`src/rtl/adc_frame_packer_if.sv`:
```
// TLP output bus toward the downstream FIFO, together with its back-pressure flag.
interface adc_frame_packer_if;
    logic [63:0] TLPData;
    logic        DataWriteEnable;
    logic [39:0] TLPHeader;
    logic        HeaderWriteEnable;
    logic        FifoAlmostFull;

    modport master (output TLPData, DataWriteEnable, TLPHeader, HeaderWriteEnable,
                    input  FifoAlmostFull);
    modport slave  (input  TLPData, DataWriteEnable, TLPHeader, HeaderWriteEnable,
                    output FifoAlmostFull);
endinterface

```
`src/rtl/adc_frame_packer.sv`:
```
// Packs ADC samples MSB-first into 64-bit words, groups them into TLPs with headers,
// and drives the optical sync pulse and the polarisation switcher.
module adc_frame_packer #(
    parameter int NUM_CH        = 2,
    parameter int SAMPLE_W      = 12,
    parameter int WORDS_PER_TLP = 16
) (
    input  logic                       InputClock,
    input  logic                       rst,
    input  logic [NUM_CH*SAMPLE_W-1:0] ADC_in,
    input  logic [31:0]                CONFIG_REG_1,
    input  logic [31:0]                CONFIG_REG_2,
    input  logic [15:0]                BufferLengthTLPs,
    adc_frame_packer_if.master         tlpBus,
    output logic                       SyncPulse,
    output logic                       Switcher,
    output logic [15:0]                DropCount
);
    localparam int SPW   = (SAMPLE_W == 8) ? 8 : ((SAMPLE_W == 12) ? 5 : 4);
    localparam int PAD_W = 64 - SPW * SAMPLE_W;
    localparam int TW    = $clog2(WORDS_PER_TLP);
    localparam logic [2:0]    LAST_SAMP = 3'(SPW - 1);
    localparam logic [1:0]    LAST_CH   = 2'(NUM_CH - 1);
    localparam logic [2:0]    NUM_CH_L  = 3'(NUM_CH);
    localparam logic [TW-1:0] LAST_TLPW = TW'(WORDS_PER_TLP - 1);

    typedef enum logic [1:0] {START, FILL, DROP, GAP} state_t;
    state_t state, nextState;

    logic [31:0] cfg1;
    logic [26:0] cfg2;
    logic [15:0] bufLen;
    logic        unusedCfgBits;

    logic [12:0] frameLength;
    logic [6:0]  pulseWidth;
    logic [1:0]  selCh;
    logic        autoCh;
    logic [8:0]  pulseOffset;
    logic [23:0] frameCountToSwitch;
    logic        autoPol, manualPol, testMode;

    logic [2:0]          sampCnt;
    logic [1:0]          chCnt, curCh;
    logic [12:0]         wordCnt;
    logic [23:0]         frameCnt;
    logic [TW-1:0]       tlpWordCnt;
    logic [15:0]         tlpCnt, bufCnt;
    logic [7:0]          testCnt;
    logic                ovfFlag, switchState;
    logic                capturing, wordDone, frameDone, emit, hdr, inPulse;
    logic [9:0]          pulseEnd;
    logic [SAMPLE_W-1:0] rawSample, sample;
    logic [63-SAMPLE_W:0] acc;
    logic [63:0]         accNext, wordOut;

    assign unusedCfgBits      = ^CONFIG_REG_2[31:27];
    assign frameLength        = cfg1[12:0];
    assign pulseWidth         = cfg1[19:13];
    assign selCh              = cfg1[21:20];
    assign autoCh             = cfg1[22];
    assign pulseOffset        = cfg1[31:23];
    assign frameCountToSwitch = cfg2[23:0];
    assign autoPol            = cfg2[24];
    assign manualPol          = cfg2[25];
    assign testMode           = cfg2[26];

    assign Switcher = autoPol ? switchState : manualPol;
    assign pulseEnd = {1'b0, pulseOffset} + {3'b0, pulseWidth};
    assign inPulse  = ({4'b0, pulseOffset} <= wordCnt) && (wordCnt <= {3'b0, pulseEnd});

    always_ff @(posedge InputClock) begin
        if (rst) state <= START;
        else     state <= nextState;
    end

    always_comb begin
        nextState = state;
        capturing = 1'b0;
        wordDone  = 1'b0;
        frameDone = 1'b0;
        emit      = 1'b0;
        hdr       = 1'b0;
        case (state)
            START: nextState = tlpBus.FifoAlmostFull ? DROP : FILL;
            FILL, DROP: begin
                capturing = 1'b1;
                wordDone  = (sampCnt == LAST_SAMP);
                frameDone = wordDone && (wordCnt == frameLength);
                emit      = wordDone && (state == FILL);
                hdr       = emit && (tlpWordCnt == LAST_TLPW);
                if (frameDone) nextState = GAP;
            end
            GAP:     nextState = START;
            default: nextState = START;
        endcase
    end

    // Sample select and word assembly; the pad shift left-aligns 12-bit words
    always_comb begin
        curCh     = autoCh ? chCnt : (({1'b0, selCh} < NUM_CH_L) ? selCh : 2'd0);
        rawSample = '0;
        for (int k = 0; k < NUM_CH; k++)
            if (curCh == k[1:0]) rawSample = ADC_in[k*SAMPLE_W +: SAMPLE_W];
        sample  = testMode ? SAMPLE_W'(testCnt) : rawSample;
        accNext = {acc, sample};
        wordOut = accNext << PAD_W;
    end

    always_ff @(posedge InputClock) begin
        if (capturing) acc <= accNext[63-SAMPLE_W:0];
    end

    always_ff @(posedge InputClock) begin
        if (rst) begin
            cfg1        <= '0;
            cfg2        <= '0;
            bufLen      <= '0;
            sampCnt     <= '0;
            chCnt       <= '0;
            wordCnt     <= '0;
            frameCnt    <= '0;
            tlpWordCnt  <= '0;
            tlpCnt      <= '0;
            bufCnt      <= '0;
            testCnt     <= '0;
            DropCount   <= '0;
            ovfFlag     <= 1'b0;
            switchState <= 1'b0;
            SyncPulse   <= 1'b0;
            tlpBus.TLPData           <= '0;
            tlpBus.DataWriteEnable   <= 1'b0;
            tlpBus.TLPHeader         <= '0;
            tlpBus.HeaderWriteEnable <= 1'b0;
        end else begin
            testCnt                  <= testCnt + 8'd1;
            SyncPulse                <= capturing && inPulse;
            tlpBus.DataWriteEnable   <= emit;
            tlpBus.HeaderWriteEnable <= hdr;
            if (state == START) begin
                cfg1    <= CONFIG_REG_1;
                cfg2    <= CONFIG_REG_2[26:0];
                bufLen  <= BufferLengthTLPs;
                sampCnt <= '0;
                chCnt   <= '0;
                wordCnt <= '0;
            end
            if (capturing) begin
                sampCnt <= wordDone ? 3'd0 : sampCnt + 3'd1;
                chCnt   <= (frameDone || chCnt == LAST_CH) ? 2'd0 : chCnt + 2'd1;
                if (wordDone) wordCnt <= frameDone ? 13'd0 : wordCnt + 13'd1;
            end
            if (emit) begin
                tlpBus.TLPData <= wordOut;
                tlpWordCnt     <= hdr ? '0 : tlpWordCnt + TW'(1);
            end
            // Header carries counter values from before this TLP's increment
            if (hdr) begin
                tlpBus.TLPHeader <= {bufCnt, tlpCnt, curCh, Switcher, ovfFlag, 4'hF};
                if (tlpCnt == bufLen) begin
                    tlpCnt <= '0;
                    bufCnt <= bufCnt + 16'd1;
                end else begin
                    tlpCnt <= tlpCnt + 16'd1;
                end
            end
            if (state == DROP && frameDone) begin
                ovfFlag <= 1'b1;
                if (DropCount != 16'hFFFF) DropCount <= DropCount + 16'd1;
            end else if (hdr) begin
                ovfFlag <= 1'b0;
            end
            if (state == GAP) begin
                if (frameCnt == frameCountToSwitch) begin
                    frameCnt    <= '0;
                    switchState <= ~switchState;
                end else begin
                    frameCnt <= frameCnt + 24'd1;
                end
            end
        end
    end
endmodule

```
`src/flat_wrapper.sv`:
```
// flat-port wrapper written by rule: the top's interface ports become plain ports
module adc_frame_packer_flat 
#(
    parameter int NUM_CH        = 2,
    parameter int SAMPLE_W      = 12,
    parameter int WORDS_PER_TLP = 16
)
  (InputClock, rst, ADC_in, CONFIG_REG_1, CONFIG_REG_2, BufferLengthTLPs, SyncPulse, Switcher, DropCount, tlpBus_TLPData, tlpBus_DataWriteEnable, tlpBus_TLPHeader, tlpBus_HeaderWriteEnable, tlpBus_FifoAlmostFull);
  adc_frame_packer_if tlpBus_i ();
  input  logic InputClock;
  input  logic rst;
  input  logic [NUM_CH*SAMPLE_W-1:0] ADC_in;
  input  logic [31:0] CONFIG_REG_1;
  input  logic [31:0] CONFIG_REG_2;
  input  logic [15:0] BufferLengthTLPs;
  output logic SyncPulse;
  output logic Switcher;
  output logic [15:0] DropCount;
  output wire logic [$bits(tlpBus_i.TLPData)-1:0] tlpBus_TLPData;
  output wire logic [$bits(tlpBus_i.DataWriteEnable)-1:0] tlpBus_DataWriteEnable;
  output wire logic [$bits(tlpBus_i.TLPHeader)-1:0] tlpBus_TLPHeader;
  output wire logic [$bits(tlpBus_i.HeaderWriteEnable)-1:0] tlpBus_HeaderWriteEnable;
  input wire logic [$bits(tlpBus_i.FifoAlmostFull)-1:0] tlpBus_FifoAlmostFull;
  assign tlpBus_TLPData = tlpBus_i.TLPData;
  assign tlpBus_DataWriteEnable = tlpBus_i.DataWriteEnable;
  assign tlpBus_TLPHeader = tlpBus_i.TLPHeader;
  assign tlpBus_HeaderWriteEnable = tlpBus_i.HeaderWriteEnable;
  assign tlpBus_i.FifoAlmostFull = tlpBus_FifoAlmostFull;
  adc_frame_packer #(.NUM_CH(NUM_CH), .SAMPLE_W(SAMPLE_W), .WORDS_PER_TLP(WORDS_PER_TLP)) u_core (.InputClock(InputClock), .rst(rst), .ADC_in(ADC_in), .CONFIG_REG_1(CONFIG_REG_1), .CONFIG_REG_2(CONFIG_REG_2), .BufferLengthTLPs(BufferLengthTLPs), .tlpBus(tlpBus_i), .SyncPulse(SyncPulse), .Switcher(Switcher), .DropCount(DropCount));
endmodule
```
`config.mk`:
```
export PLATFORM = ihp-sg13g2
export DESIGN_NAME = adc_frame_packer_flat
export DESIGN_NICKNAME = d
export VERILOG_FILES = /design/src/rtl/adc_frame_packer_if.sv /design/src/rtl/adc_frame_packer.sv /design/src/flat_wrapper.sv
export SDC_FILE = /design/constraint.sdc
export NUM_CORES = 1
export LEC_CHECK = 0
export BUFFER_PORTS_ARGS = -buffer_cell sg13g2_buf_2
export CELL_PAD_IN_SITES_DETAIL_PLACEMENT = 1
export CELL_PAD_IN_SITES_GLOBAL_PLACEMENT = 2
export CORE_MARGIN = 24
export CORE_UTILIZATION = 30
export CTS_BUF_LIST = sg13g2_buf_4 sg13g2_buf_8
export DETAILED_ROUTE_END_ITERATION = 12
export GPL_ROUTABILITY_DRIVEN = 1
export PLACE_DENSITY_LB_ADDON = 0.1
export SYNTH_ARGS = -nofsm -noshare
export SYNTH_HDL_FRONTEND = slang
export SYNTH_SLANG_ARGS = --single-unit
export TNS_END_PERCENT = 50
```
`constraint.sdc`:
```
create_clock -name InputClock -period 2.5 [get_ports InputClock]
set_input_delay 0.25 -clock InputClock [delete_from_list [all_inputs] [get_ports InputClock]]
set_output_delay 0.25 -clock InputClock [all_outputs]
set_load 0.02 [all_outputs]
```
======== After elaboration in Yosys (flattened, before gate mapping) ========
Cells that the tools add are included.
operators by class
  $add $sub $neg .......................... 10
  $mul .................................... 0
  div/mod/pow operators ................... 0
  magnitude comparators ................... 3
  eq/ne operators ......................... 12
  shift operators ......................... 0
  multiplexer cells ....................... 29
  bitwise gates (word level) .............. 1
  reduce and logical (&&, ||, !) cells .... 15
operator list
  cell                                                              count
  13-bit 2-to-1 mux                                                 4
  16-bit by 1-bit adder with 16-bit output (second input constant)  3
  12-bit 2-to-1 mux                                                 3
  24-bit by 1-bit adder with 24-bit output (second input constant)  1
  24-bit == test                                                    1
  24-bit 2-to-1 mux                                                 1
  16-bit == test                                                    1
  16-bit 2-to-1 mux                                                 1
  16-bit != test (second input constant)                            1
  2-bit 2-to-1 mux                                                  7
  13-bit by 1-bit adder with 13-bit output (second input constant)  1
  13-bit == test                                                    1
  13-bit by 10-bit less-or-equal comparator with 1-bit output       1
  9-bit by 13-bit less-or-equal comparator with 1-bit output        1
  9-bit by 7-bit adder with 10-bit output                           1
  3-bit 2-to-1 mux                                                  3
  8-bit by 1-bit adder with 8-bit output (second input constant)    1
  1-bit 2-to-1 mux                                                  8
  2-bit by 1-bit == test with 1-bit output (second input constant)  3
  1-bit logical AND                                                 6
  2-bit one-hot mux with 3 select lines                             1
  2-bit AND reduction                                               3
  4-bit by 1-bit adder with 4-bit output (second input constant)    1
  2-bit == test (second input constant)                             2
  other kinds (12)                                                  14
word-level totals
  flip-flop bits (word level) ............. 332
  bits in latches ......................... 0
  RAM bits ................................ 0
  bits in read-only memories .............. 0
  input bits .............................. 107
  output and inout port bits .............. 124
  word-level logic and storage cells ...... 91
  memories kept ........................... 0

======== Longest topological paths before layout ========
Gate-level depths: netlist of the first run.
  word-level depth ........................ 7
  mapped depth ............................ 14
  mapped depth without buffers ............ 10

======== Worst setup path before layout of the first run ========
No wires, ideal clock.
  path type ............................... register to register
  start ................................... register u_core.state[0]
  end ..................................... register u_core.frameCnt[23]
  library setup time ...................... 0.121 ns
  arrival ................................. 1.834 ns
  required time ........................... 2.379 ns
  path slack .............................. 0.544 ns
  stages on the path, launching flop included .. 14
  path buffers ............................ 3
  period minus slack after synthesis ...... 1.956 ns
  path through ............................ dfrbpq_1 buf_8 nand2_1 or4_1 buf_2 nor3_1 nand4_1 nor3_1 and2_1 and2_1 buf_2 nand4_1 xor2_1 nor2_1
on the way
  word-level cells in the longest chain between the ends .. 1
ends and longest elaborated chain
  what                      line                     source
  start: declaration        adc_frame_packer.sv:28   state_t state, nextState;
  start signal: assignment  adc_frame_packer.sv:74   else state <= nextState;
  2-bit == test             adc_frame_packer.sv:173  if (state == GAP) begin
  end signal: assignment    adc_frame_packer.sv:178  frameCnt <= frameCnt + 24'd1;
  end: declaration          adc_frame_packer.sv:46   logic [23:0] frameCnt;
No other way between the ends.
A chain may end at the register's enable or synchronous reset.

======== Worst setup path after layout of the first run ========
  start ................................... register u_core.sampCnt[2]
  end ..................................... register u_core.DropCount[8]
on the way
  word-level cells in the longest chain between the ends .. 5
ends and longest elaborated chain
  what                                  line                     source
  start: declaration                    adc_frame_packer.sv:43   logic [2:0] sampCnt;
  start signal: assignment              adc_frame_packer.sv:149  sampCnt <= wordDone ? 3'd0 : sampCnt + 3'd1;
  3-bit == test                         adc_frame_packer.sv:88   wordDone = (sampCnt == LAST_SAMP);
  1-bit logical AND                     adc_frame_packer.sv:89   frameDone = wordDone && (wordCnt == frameLength);
  1-bit 2-to-1 mux                      adc_frame_packer.sv:84   case (state)
  1-bit logical AND                     adc_frame_packer.sv:167  if (state == DROP && frameDone) begin
  2-bit AND reduction (no source line)  n/a
  end signal: assignment                adc_frame_packer.sv:169  if (DropCount != 16'hFFFF) DropCount <= DropCount + 16'd1;
  end: declaration                      adc_frame_packer.sv:17   output logic [15:0] DropCount
No other way between the ends.

==> summary.txt, run 1 <==
Status
  • Status: completed

Floorplanning
  • # Taps: 0
  • Die width: 357 um
  • Num rows: 81
  • Die area: 0.127 mm^2
  • Core area: 0.0945 mm^2
  • Initial core utilization: 30.3%
  • Die H: 357 um
  • IO Count: 231

Timing
  • Sum Neg Setup Slack: 0 ps
  • Fin crit share: 88.1%
  • Fmax achieved: 0.454 GHz
  • Slew @ Worst Pin: 511 ps
  • Slew Limit Fails: 0
  • Clk_skew: 9.44 ps
  • Setup violations, final: 0
  • Max-fanout violation count: 0
  • Hold Vio Cnt, Final: 0
  • RSZ-0062 raised after global routing: no
  • Slew margin rel.: 79.6%
  • Clock period minus worst slack: 2200 ps

Clock tree
  • Post-CTS Setup Inserts: 0
  • Worst-Skew Late Latency: 320 ps
  • CTS Buf Count: 51
  • Hold-fix buffers, CTS: 0
  • Clock sinks: 329
  • CTS tree: done
  • Clock transition at the registers of the reported paths: 40 ps
  • H-tree depth: 3
  • Max clock buf depth: 3
  • Resized Gates After CTS: 0
  • Root Buffer: buf_8

Critical path
  • Crit. End Element: flip-flop
  • Worst-path fanout max: 8
  • WS Path Type: reg2reg
  • WP data required: 2700 ps
  • Critical Path Source: u_core.sampCnt[2]$_SDFFE_PP0P_
  • Worst Setup Start Kind: flip-flop
  • CP arrival: 2400 ps
  • Critical path capture point: u_core.DropCount[8]$_SDFFE_PP0P_
  • FF-to-FF End: u_core.DropCount[8]$_SDFFE_PP0P_
  • Flop2flop setup slack: 300 ps
  • Reg2reg start: u_core.sampCnt[2]$_SDFFE_PP0P_
  • R2r worst-path depth: 11

Hold path
  • Worst Hold Launch: CONFIG_REG_1[31]
  • Class of the worst hold path: in2reg

Synth
  • Area share of the largest cell type after synthesis: 56.3%
  • #FFs+latches synth: 329
  • Synth warnings: 1
  • Mapped Area: 0.0286 mm^2
  • Register area share after synthesis: 56.3%
  • Leading area contributor after synthesis: dfrbpq_1
  • Syn Area/Cell: 17.0 um^2
  • Mapped Cells: 1682
  • Synth cell types: 33
  • Top cells by area, synth: dfrbpq_1 (56%), nand2_1 (9.1%), a21oi_1 (6.7%)

Route
  • Total number of vias: 12100
  • Post-route ant nets: 0
  • Wire length on Metal2: 31500 um
  • Pre-antenna DRT Iters: 4
  • Drt total wl: 64800 um
  • DR WL/cell: 28.2 um
  • DR WL Metal4: 285 um
  • Vias per cell: 5.24
  • DR WL Metal3: 33000 um
  • # DRC: 0
  • Number of DRC markers in iteration 0: 338

Global routing
  • Remaining global-route overflow: 0
  • Largest net degree at the start of global routing: 9
  • Metal4 Use GR: 0%
  • Busiest grt layer: Metal2
  • GRT Metal3 Usage: 12.2%
  • First-pass GRT wire length: 98200 um
  • GR Util Metal2: 14.4%
  • Number of global-route vias before repair: 13700
  • GRT Overall Usage: 6.62%
  • Initial antenna violation count: 0

Placement
  • I/O Buffers: 221
  • GPL Wtd Cong: 0.543
  • Placed wire-length estimate: 52500 um
  • Dpl cells: 2239

Power
  • Worst VDD drop: 0.00365 V
  • Leak: 3690 nW
  • Pwr dens: 346 mW/mm^2

Finish
  • Area grow syn2layout: 20.2%
  • Fin util: 36.4%
  • Diodes inserted: 0
  • Fin cells: 2301
  • # fillers: 6740
  • Layout cell share with drive strength beyond 1: 12.7%
  • Final #Nets: 2399

Run
  • Total of max-cap violations: 0
-- worst min path at each step --
stage	to	slack [ps]	cells after the start
after global placement	u_core.tlpBus.TLPHeader[7]$_SDFFE_PP0P_	290	2
final	u_core.cfg1[31]$_SDFFE_PP0P_	100	3
after global routing	u_core.cfg2[22]$_SDFFE_PP0P_	50	3
after CTS	u_core.cfg1[19]$_SDFFE_PP0P_	60	3
after floorplan	u_core.chCnt[1]$_SDFFE_PP0P_	260	2
after detailed placement	u_core.chCnt[1]$_SDFFE_PP0P_	290	2
-- area by class of cell --
| type | instances | area (um^2) | share of cell area, % |
|---|---|---|---|
| sequential | 329 | 16100 | 46.8 |
| multi-input combinational | 1171 | 11200 | 32.6 |
| timing repair buffer | 365 | 3070 | 8.91 |
| tie | 333 | 2420 | 7.02 |
| clock buffer | 57 | 1340 | 3.91 |
| inverter | 41 | 223 | 0.648 |
| clock inverter | 5 | 30.8 | 0.0896 |
-- per-stage QoR --
stage          power, mW  setup slack [ps]  cell area (um^2)  hold WS [ps]
3_3_place_gp        8.90               270             33000           286
5_1_grt             12.4              19.0             34400          49.7
4_1_cts             12.0               210             34400          55.6
3_5_place_dp        8.92               229             33000           290
6_report            11.9               298             34400          98.5
2_1_floorplan       8.54               544             31000           265
-- registers in the layout, indices dropped and copies added, names as in the netlist, 24 cells and up --
signal                   count
u_core.tlpBus.TLPData       60
u_core.acc                  48
u_core.tlpBus.TLPHeader     37
u_core.cfg1                 32
u_core.cfg2                 27
u_core.frameCnt             24
-- report_power, final --
part	total, mW	internal, mW	switching (mW)
registers	7.96	7.71	0.249
clock network	3.09	1.69	1.40
logic	0.855	0.400	0.455
total	11.9	9.79	2.11
-- Yosys cell counts (all sizes together) --
cell type,n
nand2,359
dfrbpq,329
a21oi,212
nor2,175
buf,139
xnor2,95
xor2,53
mux2,51
inv,41
o21ai,35
nand3,32
nand4,29
nor3,25
a22oi,19
and2,16
a221oi,12
nor4,12
nor2b,11
nand2b,9
and3,7
a21o,5
or2,4
and4,3
nand3b,3
or3,2
or4,2
tiehi,1
tielo,1
-- per-layer routing --
layer	up-vias	part of all wire, %
Metal1	6698	-
Metal2	5316	49
Metal3	52	51
Metal4	0	0.44
Metal5	-	0
-- critical path, cell delays in order, from the launching register on --
cell and delay (ps):
dfrbpq_1 200, nor2b_2 150, nand2_1 190, nor4_1 210
nand4_1 230, nor4_1 170, buf_1 160, and4_1 240
nand2b_1 220, nor3_1 160, xnor2_1 120, nor2_1 50
-- cells by family after synthesis --
group,share of synthesized area (%)
xor gates and xnor gates,7.50
other,0.0507
AOI/OAI and AO/OA,9.38
muxes,3.23
buffers and inverters,4.46
and+or+nand+nor,19.1
DFF,56.3
-- placed cells by master (no fill, tap or decap), drive strengths merged, types with 11 or more instances in the layout --
master	count
a21oi	212
a221oi	12
a22oi	19
and2	16
buf	422
dfrbpq	329
inv	46
mux2	51
nand2	359
nand3	32
nand4	29
nor2	175
nor2b	11
nor3	25
nor4	12
o21ai	35
tiehi	329
xnor2	95
xor2	53
(Power assumes the default switching activity.)
==> inputs of run 2 (changes only) <==
--- a/config.mk
+++ b/config.mk
@@ -14,6 +14,8 @@
 export DETAILED_ROUTE_END_ITERATION = 12
 export GPL_ROUTABILITY_DRIVEN = 1
 export PLACE_DENSITY_LB_ADDON = 0.1
+export REMOVE_ABC_BUFFERS = 1
+export SKIP_CTS_REPAIR_TIMING = 1
 export SYNTH_ARGS = -nofsm -noshare
 export SYNTH_HDL_FRONTEND = slang
 export SYNTH_SLANG_ARGS = --single-unit
==> run 2 against run 1 <==
Effect of this change: non-clock buffer count rose by 1; clock-buffer cell count did not move; global-route usage fell by 0.33 points; via count fell by 1.5%; register-to-register slack barely moved; setup slack improved by 4.7 ps; final cell count barely moved; power fell by 0.56%; clock skew rose by 2.8 ps; sequential power fell by 0.6%; hold slack got worse by 3.7 ps; critical path type unchanged.
==> summary.txt, run 2 (synthesis results as in run 1) <==
Finish
  • Most common cell after layout, fill and taps aside: nand2_1
  • Layout cell share with drive strength beyond 1: 13.0%
  • Design Area, Final: 0.0345 mm^2
  • Top reg by flops: u_core.tlpBus.TLPData
  • Max reg flops: 60
  • Area grow syn2layout: 20.4%
  • Diodes inserted: 0
  • Final #Nets: 2400
  • Largest regs: u_core.tlpBus.TLPData (60), u_core.acc (48), u_core.tlpBus.TLPHeader (37)
  • Most frequent cells in the layout: nand2_1 (359), dfrbpq_1 (329), tiehi (329), buf_2 (230), a21oi_1 (212)

Route
  • Number of DRC markers in iteration 0: 301
  • Post-route ant nets: 0
  • DR WL/cell: 26.7 um
  • Total number of vias: 11900
  • # DRC: 0
  • Drt total wl: 61300 um
  • Pre-antenna DRT Iters: 4
  • Vias per cell: 5.17

Clock tree
  • H-tree depth: 3
  • Worst-Skew Late Latency: 320 ps
  • Clock sinks: 329
  • Max clock buf depth: 3
  • CTS Buf Count: 51
  • Clock transition at the registers of the reported paths: 30 ps
  • CTS tree: done
  • Root Buffer: buf_8

Floorplanning
  • Initial core utilization: 30.3%
  • Die width: 357 um
  • Num rows: 81
  • IO Count: 231
  • Core area: 0.0945 mm^2
  • Die area: 0.127 mm^2
  • # Taps: 0
  • Die H: 357 um

Timing
  • Slew @ Worst Pin: 567 ps
  • Clk_skew: 12.2 ps
  • Sum Neg Setup Slack: 0 ps
  • Slew Limit Fails: 0
  • Max-fanout violation count: 0
  • Fin crit share: 87.9%
  • Clock period minus worst slack: 2200 ps
  • Hold_ws: 94.8 ps
  • Setup violations, final: 0
  • RSZ-0062 raised after global routing: no
  • Fmax achieved: 0.455 GHz
  • Slew margin rel.: 77.4%
  • Hold Vio Cnt, Final: 0

Power
  • Total Power: 11.8 mW
  • Pwr dens: 343 mW/mm^2
  • Worst VDD drop: 0.00460 V
  • Leak: 3700 nW

Global routing
  • Remaining global-route overflow: 0
  • Largest net degree at the start of global routing: 9
  • First-pass GRT wire length: 94000 um
  • GRT Overall Usage: 6.29%
  • Initial antenna violation count: 0
  • Number of global-route vias before repair: 13700

Placement
  • Placed wire-length estimate: 49300 um
  • GPL Wtd Cong: 0.543
  • I/O Buffers: 221
  • Placement Cell Area: 0.0331 mm^2

Status
  • Status: completed

Critical path
  • WS Path Type: reg2reg
  • Worst Setup Start Kind: flip-flop
  • Flop2flop setup slack: 300 ps
  • Crit. End Element: flip-flop
  • CP arrival: 2400 ps
  • WP data required: 2700 ps
  • Worst-path fanout max: 8

Hold path
  • Class of the worst hold path: in2reg

Run
  • Total of max-cap violations: 0
-- run 2: layout make-up --
cell class	count	area, um^2
clock inverters	3	21.8
repair buffers	366	3130
fillers	6736	60000
clock buffers	57	1340
flip-flops and latches	329	16100
inverters	41	223
multi-input cells	1171	11200
tie cells	333	2420
-- run 2: worst paths after layout --
check                                               startpoint                                endpoint  cells after the start
worst min-delay path                          CONFIG_REG_1[26]            u_core.cfg1[26]$_SDFFE_PP0P_                      3
worst min register to register        u_core.acc[40]$_DFFE_PP_  u_core.tlpBus.TLPData[56]$_SDFFE_PP0P_                      2
worst max-delay path            u_core.sampCnt[2]$_SDFFE_PP0P_       u_core.DropCount[12]$_SDFFE_PP0P_                     11
worst max register to register  u_core.sampCnt[2]$_SDFFE_PP0P_       u_core.DropCount[12]$_SDFFE_PP0P_                     11
-- run 2: worst max-delay path: stages, from the launching register on --
cell and delay (ps):
dfrbpq_1 190, nor2b_2 140, nand2_1 200, nor4_1 200, nand4_1 200, nor4_1 170, buf_1 160, and4_1 240
nand2b_1 220, nor3_1 190, xnor2_1 130, nor2_1 40
-- run 2: power by group --
group          switching, mW  internal (mW)
Combinational          0.447          0.396
Clock                   1.39           1.68
Sequential             0.208           7.71
Total                   2.05           9.79
-- run 2: per-stage QoR --
stage               setup WS, ps  util, %  cells
floorplan                   -419        -   1874
CTS                        -17.5     36.4   2296
global placement            87.7     35.0   2236
finish                       303     36.5   2300
detailed placement          22.6     35.0   2236
global route                78.9     36.5   2300
-- run 2: layer usage --
metal / track usage [%] / wire [um] / part of all wire, % / vias to the layer above
Metal5: 0 / 0 / 0 / -
Metal4: 0 / 71 / 0.12 / 0
Metal3: 11.6 / 31100 / 51 / 28
Metal2: 13.7 / 30100 / 49 / 5145
Metal1: - / - / - / 6713
==> inputs of run 3 (changes only) <==
--- a/config.mk
+++ b/config.mk
@@ -9,7 +9,7 @@
 export CELL_PAD_IN_SITES_DETAIL_PLACEMENT = 1
 export CELL_PAD_IN_SITES_GLOBAL_PLACEMENT = 2
 export CORE_MARGIN = 24
-export CORE_UTILIZATION = 30
+export CORE_UTILIZATION = 39
 export CTS_BUF_LIST = sg13g2_buf_4 sg13g2_buf_8
 export DETAILED_ROUTE_END_ITERATION = 12
 export GPL_ROUTABILITY_DRIVEN = 1
==> run 3 against run 2 <==
Effect of this change: sequential share of layout area rose by 0.074 points; clock-buffer cell count did not move; setup slack got worse by 24 ps; via count rose by 1.3%; clock skew rose by 2.6 ps; die area fell by 20%; final cell count fell by 0.13%; final area fell by 0.16%; combinational power barely moved; flip-flop and latch count did not move; global-route usage rose by 1.2 points; register-to-register slack got worse by 20 ps; largest cell class unchanged; largest power group unchanged.
==> summary.txt, run 3 (synthesis results as in run 1) <==
Status
  • Status: completed

Timing
  • Clock period minus worst slack: 2220 ps
  • Max-fanout violation count: 0
  • Hold Vio Cnt, Final: 0
  • Final setup margin: 278 ps
  • Setup violations, final: 0
  • Slew @ Worst Pin: 594 ps
  • Fmax achieved: 0.450 GHz
  • RSZ-0062 raised after global routing: no
  • Clk_skew: 14.9 ps
  • Sum Neg Setup Slack: 0 ps
  • Slew margin rel.: 76.3%
  • Hold_ws: 107 ps
  • Fin crit share: 88.9%
  • Slew Limit Fails: 0

Global routing
  • Largest net degree at the start of global routing: 9
  • First-pass GRT wire length: 91000 um
  • Number of global-route vias before repair: 13300
  • Remaining global-route overflow: 0
  • GRT Overall Usage: 7.47%
  • Initial antenna violation count: 0

Power
  • Worst VDD drop: 0.00848 V
  • Leak: 2320 nW
  • Total Power: 11.8 mW
  • Pwr dens: 344 mW/mm^2

Floorplanning
  • Num rows: 71
  • Die width: 319 um
  • Initial core utilization: 39.4%
  • IO Count: 231
  • Core area: 0.0727 mm^2
  • # Taps: 0
  • Die H: 319 um
  • Die area: 0.102 mm^2

Route
  • Pre-antenna DRT Iters: 4
  • DR WL/cell: 25.6 um
  • DR WL Metal3: 25500 um
  • Wire length on Metal2: 32900 um
  • Post-route ant nets: 0
  • Number of DRC markers in iteration 0: 382
  • # DRC: 0
  • Total number of vias: 12000
  • Vias per cell: 5.24
  • DR WL Metal4: 268 um
  • Drt total wl: 58700 um

Placement
  • GPL Wtd Cong: 0.530
  • Placement Cell Area: 0.0330 mm^2
  • I/O Buffers: 221
  • Setup WS pre-CTS: 0.811 ps
  • Dpl cells: 2233
  • Placed wire-length estimate: 46700 um

Finish
  • # fillers: 5047
  • Fin cells: 2297
  • Area grow syn2layout: 20.2%
  • Layout cell share with drive strength beyond 1: 12.6%
  • Most common cell after layout, fill and taps aside: nand2_1
  • Max reg flops: 60
  • Largest regs: u_core.tlpBus.TLPData (60), u_core.acc (48), u_core.tlpBus.TLPHeader (37)
  • Top reg by flops: u_core.tlpBus.TLPData
  • Diodes inserted: 0
  • Final #Nets: 2398
  • Most frequent cells in the layout: nand2_1 (359), dfrbpq_1 (329), tiehi (329), buf_2 (224), a21oi_1 (212)
  • Sequential Area: 0.0161 mm^2
  • Design Area, Final: 0.0344 mm^2
  • Fin util: 47.4%
  • Area of the multi-input gates: 0.0112 mm^2

Clock tree
  • H-tree depth: 3
  • Clock transition at the registers of the reported paths: 30 ps
  • Worst-Skew Late Latency: 310 ps
  • Max clock buf depth: 3
  • Root Buffer: buf_8
  • Clock sinks: 329
  • CTS Buf Count: 51
  • CTS tree: done

Critical path
  • WS Path Type: reg2reg
  • WP data required: 2670 ps
  • CP arrival: 2390 ps
  • Crit. End Element: flip-flop
  • Worst-path fanout max: 5
  • Worst Setup Start Kind: flip-flop

Run
  • Total of max-cap violations: 0

Hold path
  • Class of the worst hold path: in2reg
[run 3: cell types whose count changed in the layout (fill, tap and decap cells not counted)]
cell,previous run,this run
buf_1,131,138
inv_8,0,1
buf_8,59,58
inv_4,1,0
buf_2,230,224
buf_4,3,1
inv_1,43,42
[run 3: worst paths after layout]
path / from / end / slack [ps] / cells past startpoint
worst min register to register: u_core.acc[36]$_DFFE_PP_ / u_core.tlpBus.TLPData[52]$_SDFFE_PP0P_ / 290 / 2
worst max-delay path: u_core.sampCnt[2]$_SDFFE_PP0P_ / u_core.bufCnt[15]$_SDFFE_PP0P_ / 280 / 12
worst min-delay path: CONFIG_REG_1[16] / u_core.cfg1[16]$_SDFFE_PP0P_ / 110 / 3
worst max register to register: u_core.sampCnt[2]$_SDFFE_PP0P_ / u_core.bufCnt[15]$_SDFFE_PP0P_ / 280 / 12
[run 3: critical path: stages (launching register included)]
cell and delay (ps):
dfrbpq_1 200, nor2b_2 140, nand4_1 270, nor4_2 190
buf_2 150, nand4_1 90, buf_2 120, nor4_2 170
nand4_1 230, nor2_2 150, nand4_1 170, xor2_1 130
nor2_1 70
[run 3: final cells by class]
type | instances | area share (%)
multi-input combinational | 1171 | 32.6
timing repair buffer | 364 | 8.93
clock inverter | 2 | 0.0685
inverter | 41 | 0.648
tie | 333 | 7.02
clock buffer | 57 | 3.91
sequential | 329 | 46.8
[run 3: routing by layer]
metal / part of all wire (%) / track usage [%] / up-vias
Metal1: - / - / 6694
Metal2: 56 / 18.5 / 5285
Metal3: 43 / 12.0 / 57
Metal4: 0.46 / 0 / 0
Metal5: 0 / 0 / -
[run 3: power by group]
| part | internal (mW) | switching (mW) | total (mW) |
|---|---|---|---|
| clock | 1.69 | 1.38 | 3.07 |
| combinational | 0.402 | 0.444 | 0.846 |
| sequential | 7.71 | 0.212 | 7.92 |
